--- src/rtl/tb_pkg.sv ---
// Shared widths and FSM encoding for the Viterbi traceback unit.
// Imported by traceback_unit and tb_lifo.
package tb_pkg;
    localparam int WD_STATE      = 6;
    localparam int WD_TB_ADDRESS = 3;
    localparam int WD_RAM_DATA   = 8;

    typedef enum logic [1:0] {
        S_IDLE   = 2'd0,
        S_READ   = 2'd1,
        S_UPDATE = 2'd2,
        S_DRAIN  = 2'd3
    } tbState_t;
endpackage

--- src/rtl/traceback_unit_lifo.sv ---
// Bit-wide LIFO that reverses traceback order into chronological order.
// Used by traceback_unit only when TRACEBACK_UNIT_TB_LIFO_EN is defined.
module tb_lifo
    import tb_pkg::*;
#(
    parameter int DEPTH = 8
) (
    input  logic CLOCK,
    input  logic Reset,
    input  logic push,
    input  logic pop,
    input  logic clear,
    input  logic dataIn,
    output logic dataOut,
    output logic empty,
    output logic full
);
    localparam int CW = $clog2(DEPTH + 1);

    logic [DEPTH-1:0] mem;
    logic [CW-1:0]    count;

    // Top of stack always sits in mem[0]; push shifts up, pop shifts down.
    always_ff @(posedge CLOCK or posedge Reset) begin
        if (Reset) begin
            mem   <= '0;
            count <= '0;
        end else if (clear) begin
            mem   <= '0;
            count <= '0;
        end else if (push) begin
            mem   <= DEPTH'({mem, dataIn});
            count <= count + CW'(1);
        end else if (pop) begin
            mem   <= mem >> 1;
            count <= count - CW'(1);
        end
    end

    assign dataOut = mem[0];
    assign empty   = (count == '0);
    assign full    = (count == CW'(DEPTH));
endmodule

--- src/rtl/traceback_unit.sv ---
// Viterbi traceback: walks survivor memory back TB_LEN stages per run.
// TRACEBACK_UNIT_TB_LIFO_EN reorders decoded bits oldest-first.
module traceback_unit
    import tb_pkg::*;
#(
    parameter int TB_LEN  = 32,
    parameter int DEC_LEN = 8
) (
    input  logic                     CLOCK,
    input  logic                     Reset,
    input  logic                     Start,
    input  logic [WD_STATE-1:0]      StartState,
    input  logic [WD_RAM_DATA-1:0]   DataTB,
    output logic [WD_TB_ADDRESS-1:0] AddressTB,
    output logic                     RdEn,
    output logic                     TBInit,
    output logic                     DecodedBit,
    output logic                     DecodedValid,
    output logic                     Busy,
    output logic                     Done
);
    localparam int CNT_W = $clog2(TB_LEN + 1);
    localparam logic [CNT_W-1:0] FIRST_EMIT = CNT_W'(TB_LEN - DEC_LEN);
    localparam logic [CNT_W-1:0] LAST_STAGE = CNT_W'(TB_LEN - 1);
    localparam int AHI = WD_STATE - 1;
    localparam int ALO = WD_STATE - WD_TB_ADDRESS;

    tbState_t            fsm;
    logic [WD_STATE-1:0] stateReg;
    logic [WD_STATE-1:0] nextState;
    logic [CNT_W-1:0]    stageCnt;
    logic                survivor;
    logic                decBit;
    logic                emit;
    logic                lastStage;

    always_comb begin
        survivor  = DataTB[stateReg[2:0]];
        decBit    = stateReg[0];
        nextState = {survivor, stateReg[WD_STATE-1:1]};
        emit      = (stageCnt >= FIRST_EMIT);
        lastStage = (stageCnt == LAST_STAGE);
    end

`ifdef TRACEBACK_UNIT_TB_LIFO_EN
    localparam int DRN_W = $clog2(DEC_LEN + 1);
    localparam logic [DRN_W-1:0] LAST_DRAIN = DRN_W'(DEC_LEN - 1);

    logic [DRN_W-1:0] drainCnt;
    logic             lifoPush;
    logic             lifoPop;
    logic             lifoClear;
    logic             lifoOut;
    logic             lifoEmpty;
    logic             lifoFull;

    assign lifoPush  = (fsm == S_UPDATE) && emit;
    assign lifoPop   = (fsm == S_DRAIN);
    assign lifoClear = (fsm == S_IDLE) && Start;

    tb_lifo #(
        .DEPTH(DEC_LEN)
    ) uLifo (
        .CLOCK  (CLOCK),
        .Reset  (Reset),
        .push   (lifoPush),
        .pop    (lifoPop),
        .clear  (lifoClear),
        .dataIn (decBit),
        .dataOut(lifoOut),
        .empty  (lifoEmpty),
        .full   (lifoFull)
    );

    pushFull: assert property (@(posedge CLOCK) disable iff (Reset)
        !(lifoPush && lifoFull));
    popEmpty: assert property (@(posedge CLOCK) disable iff (Reset)
        !(lifoPop && lifoEmpty));
`endif

    always_ff @(posedge CLOCK or posedge Reset) begin
        if (Reset) begin
            fsm          <= S_IDLE;
            stateReg     <= '0;
            stageCnt     <= '0;
            AddressTB    <= '0;
            RdEn         <= 1'b0;
            TBInit       <= 1'b0;
            DecodedBit   <= 1'b0;
            DecodedValid <= 1'b0;
            Busy         <= 1'b0;
            Done         <= 1'b0;
`ifdef TRACEBACK_UNIT_TB_LIFO_EN
            drainCnt     <= '0;
`endif
        end else begin
            TBInit       <= 1'b0;
            RdEn         <= 1'b0;
            DecodedValid <= 1'b0;
            Done         <= 1'b0;
            unique case (fsm)
                S_IDLE: begin
                    if (Start) begin
                        stateReg  <= StartState;
                        stageCnt  <= '0;
                        TBInit    <= 1'b1;
                        RdEn      <= 1'b1;
                        AddressTB <= StartState[AHI:ALO];
                        Busy      <= 1'b1;
                        fsm       <= S_READ;
                    end
                end
                S_READ: begin
                    fsm <= S_UPDATE;
                end
                S_UPDATE: begin
                    stateReg <= nextState;
                    stageCnt <= stageCnt + CNT_W'(1);
`ifndef TRACEBACK_UNIT_TB_LIFO_EN
                    if (emit) begin
                        DecodedBit   <= decBit;
                        DecodedValid <= 1'b1;
                    end
`endif
                    if (lastStage) begin
`ifdef TRACEBACK_UNIT_TB_LIFO_EN
                        fsm      <= S_DRAIN;
                        drainCnt <= '0;
`else
                        fsm  <= S_IDLE;
                        Busy <= 1'b0;
                        Done <= 1'b1;
`endif
                    end else begin
                        fsm       <= S_READ;
                        RdEn      <= 1'b1;
                        AddressTB <= nextState[AHI:ALO];
                    end
                end
`ifdef TRACEBACK_UNIT_TB_LIFO_EN
                S_DRAIN: begin
                    DecodedBit   <= lifoOut;
                    DecodedValid <= 1'b1;
                    drainCnt     <= drainCnt + DRN_W'(1);
                    if (drainCnt == LAST_DRAIN) begin
                        fsm  <= S_IDLE;
                        Busy <= 1'b0;
                        Done <= 1'b1;
                    end
                end
`endif
                default: begin
                    fsm <= S_IDLE;
                end
            endcase
        end
    end
endmodule

--- config.mk ---
export PLATFORM = ihp-sg13g2
export DESIGN_NAME = traceback_unit
export DESIGN_NICKNAME = d
export VERILOG_FILES = /design/src/rtl/tb_pkg.sv /design/src/rtl/traceback_unit_lifo.sv /design/src/rtl/traceback_unit.sv
export SDC_FILE = /design/constraint.sdc
export NUM_CORES = 1
export LEC_CHECK = 0
export BUFFER_PORTS_ARGS = -buffer_cell sg13g2_buf_2
export CAP_MARGIN = 20
export CORE_UTILIZATION = 40
export CTS_BUF_LIST = sg13g2_buf_4 sg13g2_buf_8 sg13g2_buf_16
export CTS_CLUSTER_SIZE = 7
export DETAILED_ROUTE_END_ITERATION = 16
export GPL_TIMING_DRIVEN = 0
export SLEW_MARGIN = 20
export SYNTH_ARGS = -nofsm -noshare
export SYNTH_HDL_FRONTEND = slang
export SYNTH_SLANG_ARGS = --single-unit
--- constraint.sdc ---
create_clock -name CLOCK -period 1.66 [get_ports CLOCK]
set_input_delay 0.249 -clock CLOCK [delete_from_list [all_inputs] [get_ports CLOCK]]
set_output_delay 0.249 -clock CLOCK [all_outputs]
set_load 0.01 [all_outputs]
**After elaboration in Yosys (flattened, before gate mapping)**

Cells that the tools add are included.
W data, S select, Z words.

- Add/subtract/negate cells: 1
- $lt $le $gt $ge: 2
- Equal/unequal tests: 6
- Multiplexer cells: 23
- Reductions and logical operators: 6

Operator list:

| cell | number |
|---|---|
| $pmux W6 S2 | 2 |
| $mux W6 | 2 |
| $mux W1 | 11 |
| $add A6 B1 Y6 const B | 1 |
| $eq A6 B5 Y1 const B | 1 |
| $ge A6 B5 Y1 const B | 1 |
| $mux W3 | 2 |
| $ne A2 B2 Y1 const B | 3 |
| $pmux W2 S3 | 1 |
| $pmux W3 S2 | 1 |
| $reduce_and A3 Y1 | 2 |
| $lt A3 B4 Y1 const B | 1 |
| $pmux W1 S2 | 2 |
| $reduce_and A2 Y1 | 2 |
| $bmux W1 S3 | 1 |
| $eq A2 B1 Y1 const B | 1 |
| $eq A2 B2 Y1 const B | 1 |
| $logic_not A2 Y1 | 1 |
| $mux W2 | 1 |
| $reduce_bool A2 Y1 | 1 |

- Flip-flop bits (word level): 23
- Input port bits: 17
- Output and inout bits: 9
- Word-level logic and storage cells: 48

**Logic depth before layout (Yosys ltp)**

Gate-level depths: netlist of the first run.

- Word-level depth: 4
- Depth in mapped cells: 5
- Depth with buffers taken out: 4

**Worst setup path after synthesis of the first run**

Ideal clock, no wire load.

- Kind: reg2reg
- From: register stateReg[1]
- To: register AddressTB[2]
- Setup time: 0.122 ns
- Arrival: 0.818 ns
- Data required time: 1.538 ns
- Slack: 0.720 ns
- Stages on the path, launching flop included: 5
- Path buffers: 0
- Clock period less this slack: 0.940 ns
- Path through: dfrbpq_1 > mux4_1 > mux2_1 > mux2_1 > mux2_1

- Cells in the longest elaborated chain, start to end: 4

Ends and longest elaborated chain:

| item | RTL line | RTL |
|---|---|---|
| start, declared | traceback_unit.sv:29 | `logic [WD_STATE-1:0] stateReg;` |
| start signal, assigned | traceback_unit.sv:104 | `stateReg <= StartState;` |
| start signal, assigned | traceback_unit.sv:117 | `stateReg <= nextState;` |
| $bmux W1 S3 | traceback_unit.sv:38 | `survivor = DataTB[stateReg[2:0]];` |
| $mux W1 (implied by the code) | traceback_unit.sv:38 |  |
| $mux W3 | traceback_unit.sv:125 | `if (lastStage) begin` |
| $pmux W3 S2 | traceback_unit.sv:101 | `unique case (fsm)` |
| end signal, assigned | traceback_unit.sv:108 | `AddressTB <= StartState[AHI:ALO];` |
| end signal, assigned | traceback_unit.sv:137 | `AddressTB <= nextState[AHI:ALO];` |
| end, declared | traceback_unit.sv:14 | `output logic [WD_TB_ADDRESS-1:0] AddressTB,` |

No other way between the ends. The select of a mux whose other input is x is not followed.
A chain may end at the register's enable or synchronous reset.

**Final worst setup path of the first run**

Ends and elaborated chain as after synthesis.

==> flow_summary.toml, run 1 <==
[outcome]
status = "complete, no violations"

[sta]
relSlewSlack = 0.883
tns_ps = 0
timing.final.crit_share = 0.639
rsz0062_at_grt = "no"
max_clock_freq_ghz = 0.942
final_max_slew_viol_count = 0
hold_viol = 0
worstMarginPinSlew_ps = 293
period_minus_slack_ps = 1060
setup_viol = 0
finClkSkew_ps = 2.31
layout_setup_ws_ps = 598
drv_fanout = 0

[global_routing]
grt_max_degree = 9
globalRoute.totalOverflow = 0
grt_pass1_vias = 871
grt_pass1_wl_um = 5880
grtUsageTotal = 0.0510
antenna_found_initial = 0

[synth]
yosysSeqAreaShare = 0.574
syn_nets = 115
netlist_instances = 98
synth_cell_types = 23
synth-warning-count = 1
syn_area_um2 = 1960
synth-seq-cells = 23
syn_area_per_cell_um2 = 20.0

[worst_setup_path]
crit_slowest_cell = "dfrbpq_1"
cp_slowest_stage_delay_ps = 280
worstPathMaxFanout = 5
cp.arrival_ps = 1140
critPathLaunchType = "register"
ff2ff_path_depth = 4
crit_required_ps = 1740
cp_common_cell = "mux2_1"
critical-path-top-delay-family = "multiplexers"
critical_path.cell_chain = "mux4_1 -> mux2_1 -> mux2_1 -> mux2_1"
criticalPathCategory = "reg2reg"
cp_num_buf_inv = 0
cp.depth = 4
end_kind = "register"

[floorplan]
fp.dieH_um = 105
start_util = 0.415
die_width_um = 105
rows = 18
io_pins = 26
die_area_um2 = 11000
core-area_um2 = 4740
n_tap_cell = 0

[clocking]
numCtsBuffers = 5
h-tree-depth = 2
cts.clk_slew.worst_paths_ps = 40
cts-root-buf = "buf_4"
cts_sinks = 23
cts.hold.buffers_added = 0
post_cts_resize_count = 0
cts_tree = "built"
clock_latency_ps = 190
post-cts-setup-buffers = 0
clockBufferDepth = 2

[power]
irDropWorstVdd_mv = 4.66
leakage_uw = 0.161
power_density_nw_per_um2 = 772

[detailed_routing]
vias_per_cell = 6.19
drc = 0
firstDrtPassIters = 4
ant_nets = 0
wl_per_cell_um = 27.2
drt_iter0_markers = 20
finalWirelength_um = 3670
vias = 836

[finish]
drive_above_1_share = 0.259
areaGrowthSynthToFinish_pct = 17.7
antenna_cells = 0
num-nets-final = 153
fillers = 282
layout_common_cells = "buf_2, dfrbpq_1, a22oi_1"
layout_commonest_cell = "buf_2"

[min_path]
hp-class = "in2reg"
hold_depth = 3

[place]
post-place-ws_ps = 616
place_congestion = 0.452
port_buffers = 25
hpwl_um = 2880

[flow_run]
drv_cap = 0
## metal layers
metal	wire length, µm	track usage	part of all wire
Metal5	0	0	0
Metal4	49	0	0.013
Metal3	1400	0.0715	0.38
Metal2	2220	0.142	0.61
## cells by family (layout without fill, tap and decap cells)
kind of cell / after synthesis / count (layout) / share of synthesized area
AOI/OAI and AO/OA: 24 / 24 / 0.125
buffers and inverters: 13 / 50 / 0.0398
muxes: 14 / 14 / 0.152
DFF: 23 / 23 / 0.574
and+or+nand+nor: 24 / 24 / 0.109
## synthesized netlist by cell type, drive strengths merged
library cell,instances,share of area
o21ai,8,0.037
nor3,2,0.0092
a21o,1,0.0065
buf,3,0.012
nand4,1,0.0055
inv,10,0.028
a22oi,14,0.077
nand2b,1,0.0046
or2,1,0.0046
nor2,9,0.035
nor4,2,0.017
mux4,2,0.039
mux2,12,0.11
nor2b,2,0.0092
nand3,1,0.0046
a21oi,1,0.0046
dfrbpq,23,0.57
nand2,4,0.015
and2,1,0.0046
## worst min-delay path, cell delays in order
cell	delay, ps
buf_2	60
a22oi_1	60
o21ai_1	60
## through the flow
stage | instances | total power (µW) | cell area (µm²) | hold WS [ps] | util
2_1_floorplan | 98 | 1400 | 1960 | 286 | -
3_3_place_gp | 123 | 1530 | 2190 | 301 | 0.462
3_5_place_dp | 129 | 1560 | 2230 | 308 | 0.472
4_1_cts | 135 | 1790 | 2310 | 261 | 0.488
5_1_grt | 135 | 1880 | 2310 | 262 | 0.488
6_report | 135 | 1780 | 2310 | 264 | 0.488
## cell type report
class,count,area [µm²],share of cell area
Clock buffer,5,72.6,0.0314
Buffer,3,23.6,0.0102
Inverter,10,54.4,0.0235
Sequential cell,23,1130,0.487
Timing Repair Buffer,31,270,0.117
Multi-Input combinational cell,62,758,0.328
Clock inverter,1,5.44,0.00235
## power by group
group	total (µW)	internal, µW	switching (µW)
clock	232	113	119
sequential	1110	995	113
combinational	443	245	198
total	1780	1350	430
## sequential cells by signal (all words and copies together), names as in the netlist
| name | flops |
|---|---|
| AddressTB | 3 |
| stageCnt | 6 |
| stateReg | 6 |
| Done | 1 |
| fsm | 2 |
| DecodedBit | 1 |
| Busy | 1 |
| RdEn | 1 |
| DecodedValid | 1 |
| TBInit | 1 |
## final timing paths
kind,from,end,slack [ps]
worst min-delay path,StartState[1],stateReg[1]$_DFFE_PP0P_,260
min in group asynchronous,Reset,stateReg[5]$_DFFE_PP0P_,390
worst max register to register,stateReg[1]$_DFFE_PP0P_,AddressTB[2]$_DFFE_PP0P_,600
worst max-delay path,stateReg[1]$_DFFE_PP0P_,AddressTB[2]$_DFFE_PP0P_,600
max in group asynchronous,Reset,fsm[0]$_DFFE_PP0P_,970
worst min register to register,Busy$_DFFE_PP0P_,Busy$_DFFE_PP0P_,310
No activity file was read; power rests on OpenSTA's default activity.
==> inputs of run 2 (changes only) <==
--- a/config.mk
+++ b/config.mk
@@ -12,6 +12,7 @@
 export CTS_CLUSTER_SIZE = 7
 export DETAILED_ROUTE_END_ITERATION = 16
 export GPL_TIMING_DRIVEN = 0
+export PLACE_DENSITY = 0.65
 export SLEW_MARGIN = 20
 export SYNTH_ARGS = -nofsm -noshare
 export SYNTH_HDL_FRONTEND = slang
==> constraint.sdc (replaced) <==
create_clock -name CLOCK -period 0.9 [get_ports CLOCK]
set_input_delay 0.135 -clock CLOCK [delete_from_list [all_inputs] [get_ports CLOCK]]
set_output_delay 0.135 -clock CLOCK [all_outputs]
set_load 0.01 [all_outputs]
==> flow_summary.toml, run 2 (synthesis gave the netlist of run 1 again) <==
[sta]
finClkSkew_ps = 9.19
timing.final.crit_share = 1.07
final_max_slew_viol_count = 0
tns_ps = -158
setup_viol = 4
drv_fanout = 0
max_clock_freq_ghz = 1.03
period_minus_slack_ps = 967
hold_viol = 0
worstMarginPinSlew_ps = 251
rsz0062_at_grt = "yes"
relSlewSlack = 0.900
layout_setup_ws_ps = -66.7

[detailed_routing]
drt_iter0_markers = 83
vias = 916
finalWirelength_um = 3920
ant_nets = 0
drc = 0
vias_per_cell = 6.19
firstDrtPassIters = 4
wl_per_cell_um = 26.5

[place]
hpwl_um = 2760
dpl-instance-area_um2 = 2240
port_buffers = 25
post-place-ws_ps = -89.4
dp_cells = 129
place_congestion = 0.451

[floorplan]
die_width_um = 105
die_area_um2 = 11000
fp.dieH_um = 105
rows = 18
io_pins = 26
n_tap_cell = 0
start_util = 0.415
core-area_um2 = 4740

[clocking]
clock_latency_ps = 190
numCtsBuffers = 5
cts.clk_slew.worst_paths_ps = 50
cts_sinks = 23
cts-root-buf = "buf_4"
clockBufferDepth = 2
cts_tree = "built"
cts.hold.buffers_added = 0
h-tree-depth = 2

[power]
irDropWorstVdd_mv = 10.8
power_density_nw_per_um2 = 1400
leakage_uw = 0.153

[finish]
drive_above_1_share = 0.324
largest_registers = "stageCnt: 6 flops, stateReg: 6 flops, AddressTB: 3 flops"
num-nets-final = 164
fin_cells = 148
areaGrowthSynthToFinish_pct = 24.8
stdcell_area_um2 = 2450
layout_common_cells = "buf_2, dfrbpq_1, buf_1"
layout_commonest_cell = "buf_2"
antenna_cells = 0

[worst_setup_path]
cp-endpoint = "AddressTB[2]$_DFFE_PP0P_"
criticalPathCategory = "reg2reg"
end_kind = "register"
worstPathMaxFanout = 3
critPathLaunchType = "register"
crit_required_ps = 970
ff2ff_path_depth = 4
timing.rr.end = "AddressTB[2]$_DFFE_PP0P_"
reg2reg_from = "stateReg[1]$_DFFE_PP0P_"
critPathLaunch = "stateReg[1]$_DFFE_PP0P_"
cp.arrival_ps = 1040
ff2ff_setup_slack_ps = -70

[min_path]
hold_depth = 3
hp-class = "in2reg"

[flow_run]
drv_cap = 0

[global_routing]
grt_pass1_wl_um = 6020
grt_pass1_vias = 902
grt_max_degree = 9
antenna_found_initial = 0
globalRoute.totalOverflow = 0
grtUsageTotal = 0.0521

[outcome]
violations = "setup timing"
status = "complete, but fails checks"
==> run 2: layout make-up <==
type                    count  area [µm²]
fillers                   284        2290
flip-flops and latches     23        1130
multi-input cells          62         789
repair buffers             42         359
clock buffers               5        72.6
inverters                  10        54.4
plain buffers               3        23.6
clock inverters             3        16.3
==> run 2: critical path: stages, from the launching register on <==
cell and delay [ps]:
dfrbpq_2 220, mux4_1 230, mux2_1 140, mux2_1 140
mux2_1 110
==> run 2: power by group <==
| group | internal (µW) | switching [µW] |
|---|---|---|
| clock network | 215 | 230 |
| registers | 1850 | 179 |
| logic | 515 | 445 |
| total | 2580 | 854 |
==> run 2: timing repair <==
action | in CTS | in global routing
gates resized for setup | 5 | 8
setup buffers | 7 | 5
pin swaps | 3 | 7
endpoints found under the setup margin | 8 | 10
==> run 2: how the worst min path moves through the flow <==
stage                           startpoint                      end
after CTS                    StartState[3]  stateReg[3]$_DFFE_PP0P_
final                        StartState[4]  stateReg[4]$_DFFE_PP0P_
after global placement    Busy$_DFFE_PP0P_         Busy$_DFFE_PP0P_
after floorplan              StartState[0]  stateReg[0]$_DFFE_PP0P_
after global routing         StartState[2]  stateReg[2]$_DFFE_PP0P_
after detailed placement  Busy$_DFFE_PP0P_         Busy$_DFFE_PP0P_
==> run 2: stage by stage <==
step	power [µW]	utilization	hold slack, ps
final	3430	0.517	158
after CTS	3350	0.504	150
after global placement	2820	0.463	305
after global routing	3590	0.517	163
after floorplan	2590	-	275
after detailed placement	2870	0.472	308
==> run 2: metal layers <==
metal	wire [µm]	up-vias	global-route usage
Metal1	-	473	-
Metal2	2350	421	0.155
Metal3	1470	22	0.0658
Metal4	94	0	0
Metal5	0	-	0
==> inputs of run 3 (changes only) <==
--- a/config.mk
+++ b/config.mk
@@ -7,12 +7,15 @@
 export LEC_CHECK = 0
 export BUFFER_PORTS_ARGS = -buffer_cell sg13g2_buf_2
 export CAP_MARGIN = 20
-export CORE_UTILIZATION = 40
+export CELL_PAD_IN_SITES_DETAIL_PLACEMENT = 0
+export CELL_PAD_IN_SITES_GLOBAL_PLACEMENT = 2
+export CORE_MARGIN = 17
+export CORE_UTILIZATION = 36
 export CTS_BUF_LIST = sg13g2_buf_4 sg13g2_buf_8 sg13g2_buf_16
 export CTS_CLUSTER_SIZE = 7
 export DETAILED_ROUTE_END_ITERATION = 16
 export GPL_TIMING_DRIVEN = 0
-export PLACE_DENSITY = 0.65
+export PLACE_DENSITY_LB_ADDON = 0.1
 export SLEW_MARGIN = 20
 export SYNTH_ARGS = -nofsm -noshare
 export SYNTH_HDL_FRONTEND = slang
==> constraint.sdc (replaced) <==
create_clock -name CLOCK -period 1 [get_ports CLOCK]
set_input_delay 0.15 -clock CLOCK [delete_from_list [all_inputs] [get_ports CLOCK]]
set_output_delay 0.15 -clock CLOCK [all_outputs]
set_load 0.01 [all_outputs]
==> flow_summary.toml, run 3 (synthesis gave the netlist of run 1 again) <==
[finish]
layout_common_cells = "buf_2, dfrbpq_1, a22oi_1"
drive_above_1_share = 0.317
num-nets-final = 160
areaGrowthSynthToFinish_pct = 22.2
largest_registers = "stageCnt: 6 flops, stateReg: 6 flops, AddressTB: 3 flops"
antenna_cells = 0
fin_cells = 142
layout_commonest_cell = "buf_2"
fillers = 323

[place]
dp_cells = 129
place_congestion = 0.451
port_buffers = 25
hpwl_um = 2770
post-place-ws_ps = -15.7

[flow_run]
drv_cap = 0

[sta]
layout_setup_ws_ps = 48.3
max_clock_freq_ghz = 1.05
setup_viol = 0
tns_ps = 0
finClkSkew_ps = 8.76
timing.final.crit_share = 0.952
period_minus_slack_ps = 952
final_max_slew_viol_count = 0
drv_fanout = 0
relSlewSlack = 0.874
hold_viol = 0
worstMarginPinSlew_ps = 316

[worst_setup_path]
cp_num_buf_inv = 0
criticalPathCategory = "reg2reg"
timing.rr.end = "AddressTB[2]$_DFFE_PP0P_"
cp_common_cell = "mux2_1"
ff2ff_setup_slack_ps = 50
worstPathMaxFanout = 5
critical_path.cell_chain = "mux4_1 -> mux2_1 -> mux2_1 -> mux2_1"
crit_required_ps = 1080
cp.arrival_ps = 1030
ff2ff_path_depth = 4
end_kind = "register"
critPathLaunchType = "register"
cp_slowest_stage_delay_ps = 240
reg2reg_from = "stateReg[1]$_DFFE_PP0P_"
cp.depth = 4
critical-path-top-delay-family = "multiplexers"
crit_slowest_cell = "dfrbpq_2"

[clocking]
cts_tree = "built"
clockBufferDepth = 2
cts.clk_slew.worst_paths_ps = 50
h-tree-depth = 2
numCtsBuffers = 5
cts_sinks = 23
cts.hold.buffers_added = 0
clock_latency_ps = 200
cts-root-buf = "buf_4"

[floorplan]
fp.dieH_um = 108
die_area_um2 = 11600
start_util = 0.372
rows = 19
n_tap_cell = 0
core-area_um2 = 5270
io_pins = 26
die_width_um = 108

[power]
netSwitchingPower_uw = 723
power_frac_seq = 0.606
p_clk_frac = 0.129
power_density_nw_per_um2 = 1260
irDropWorstVdd_mv = 6.81
p_comb_frac = 0.265
leakage_uw = 0.190
switching_share = 0.240
power.internal_uw = 2290

[min_path]
min_from = "StartState[0]"
hp-class = "in2reg"
hold_depth = 3
whs_endpoint = "stateReg[0]$_DFFE_PP0P_"

[detailed_routing]
vias = 821
vias_per_cell = 5.78
ant_nets = 0
firstDrtPassIters = 4
drc = 0
finalWirelength_um = 3690
drt_iter0_markers = 41
wl_per_cell_um = 26.0

[global_routing]
antenna_found_initial = 0
globalRoute.totalOverflow = 0
grt_pass1_vias = 861
grt_max_degree = 9
grtUsageTotal = 0.0469
grt_pass1_wl_um = 5600

[outcome]
status = "complete, no violations"
run 3: how the worst max path moves through the flow:
stage / endpoint / slack [ps] / from
5_1_grt: AddressTB[0]$_DFFE_PP0P_ / -10 / stageCnt[2]$_DFFE_PP0P_
6_report: AddressTB[2]$_DFFE_PP0P_ / 50 / stateReg[1]$_DFFE_PP0P_
2_1_floorplan: AddressTB[2]$_DFFE_PP0P_ / 60 / stateReg[1]$_DFFE_PP0P_
3_3_place_gp: AddressTB[2]$_DFFE_PP0P_ / -10 / fsm[1]$_DFFE_PP0P_
4_1_cts: AddressTB[0]$_DFFE_PP0P_ / 5 / stageCnt[0]$_DFFE_PP0P_
3_5_place_dp: AddressTB[0]$_DFFE_PP0P_ / -20 / stageCnt[0]$_DFFE_PP0P_
run 3: area by class of cell:
cell class | instances | area (µm²) | area share
clock buffer | 5 | 72.6 | 0.0303
clock inverter | 1 | 5.44 | 0.00227
timing repair buffer | 38 | 330 | 0.138
inverter | 10 | 54.4 | 0.0227
multi-input combinational | 62 | 778 | 0.325
buffer | 3 | 23.6 | 0.00983
sequential | 23 | 1130 | 0.473
run 3: worst min-delay path, stage by stage:
cell	delay, ps
buf_2	60
a22oi_1	60
o21ai_1	60
run 3: power groups by stage:
stage	registers [µW]	logic (µW)	clock network, µW
after floorplan	1820	507	0
after global placement	1840	714	0
after detailed placement	1840	739	0
after CTS	1840	742	401
after global routing	1850	884	440
final	1830	799	388
run 3: what timing repair did:
| action | 4_1_cts | 5_1_grt |
|---|---|---|
| pin swaps | 1 | 2 |
| gates resized for setup | 2 | 7 |
| setup buffers | 1 | 6 |
| endpoints found under the setup margin | 3 | 8 |
run 3: metal layers:
metal	wire length, µm	up-vias	global-route usage
Metal5	0	-	0
Metal4	42	0	0
Metal1	-	464	-
Metal3	1590	4	0.0708
Metal2	2060	353	0.123
run 3: per-stage QoR:
step / util / hold slack, ps / total power [µW] / instance area [µm²]
final: 0.455 / 156 / 3010 / 2400
after global routing: 0.455 / 161 / 3180 / 2400
after CTS: 0.442 / 150 / 2980 / 2330
after detailed placement: 0.423 / 307 / 2580 / 2230
after global placement: 0.415 / 300 / 2560 / 2190
after floorplan: - / 286 / 2330 / 1960
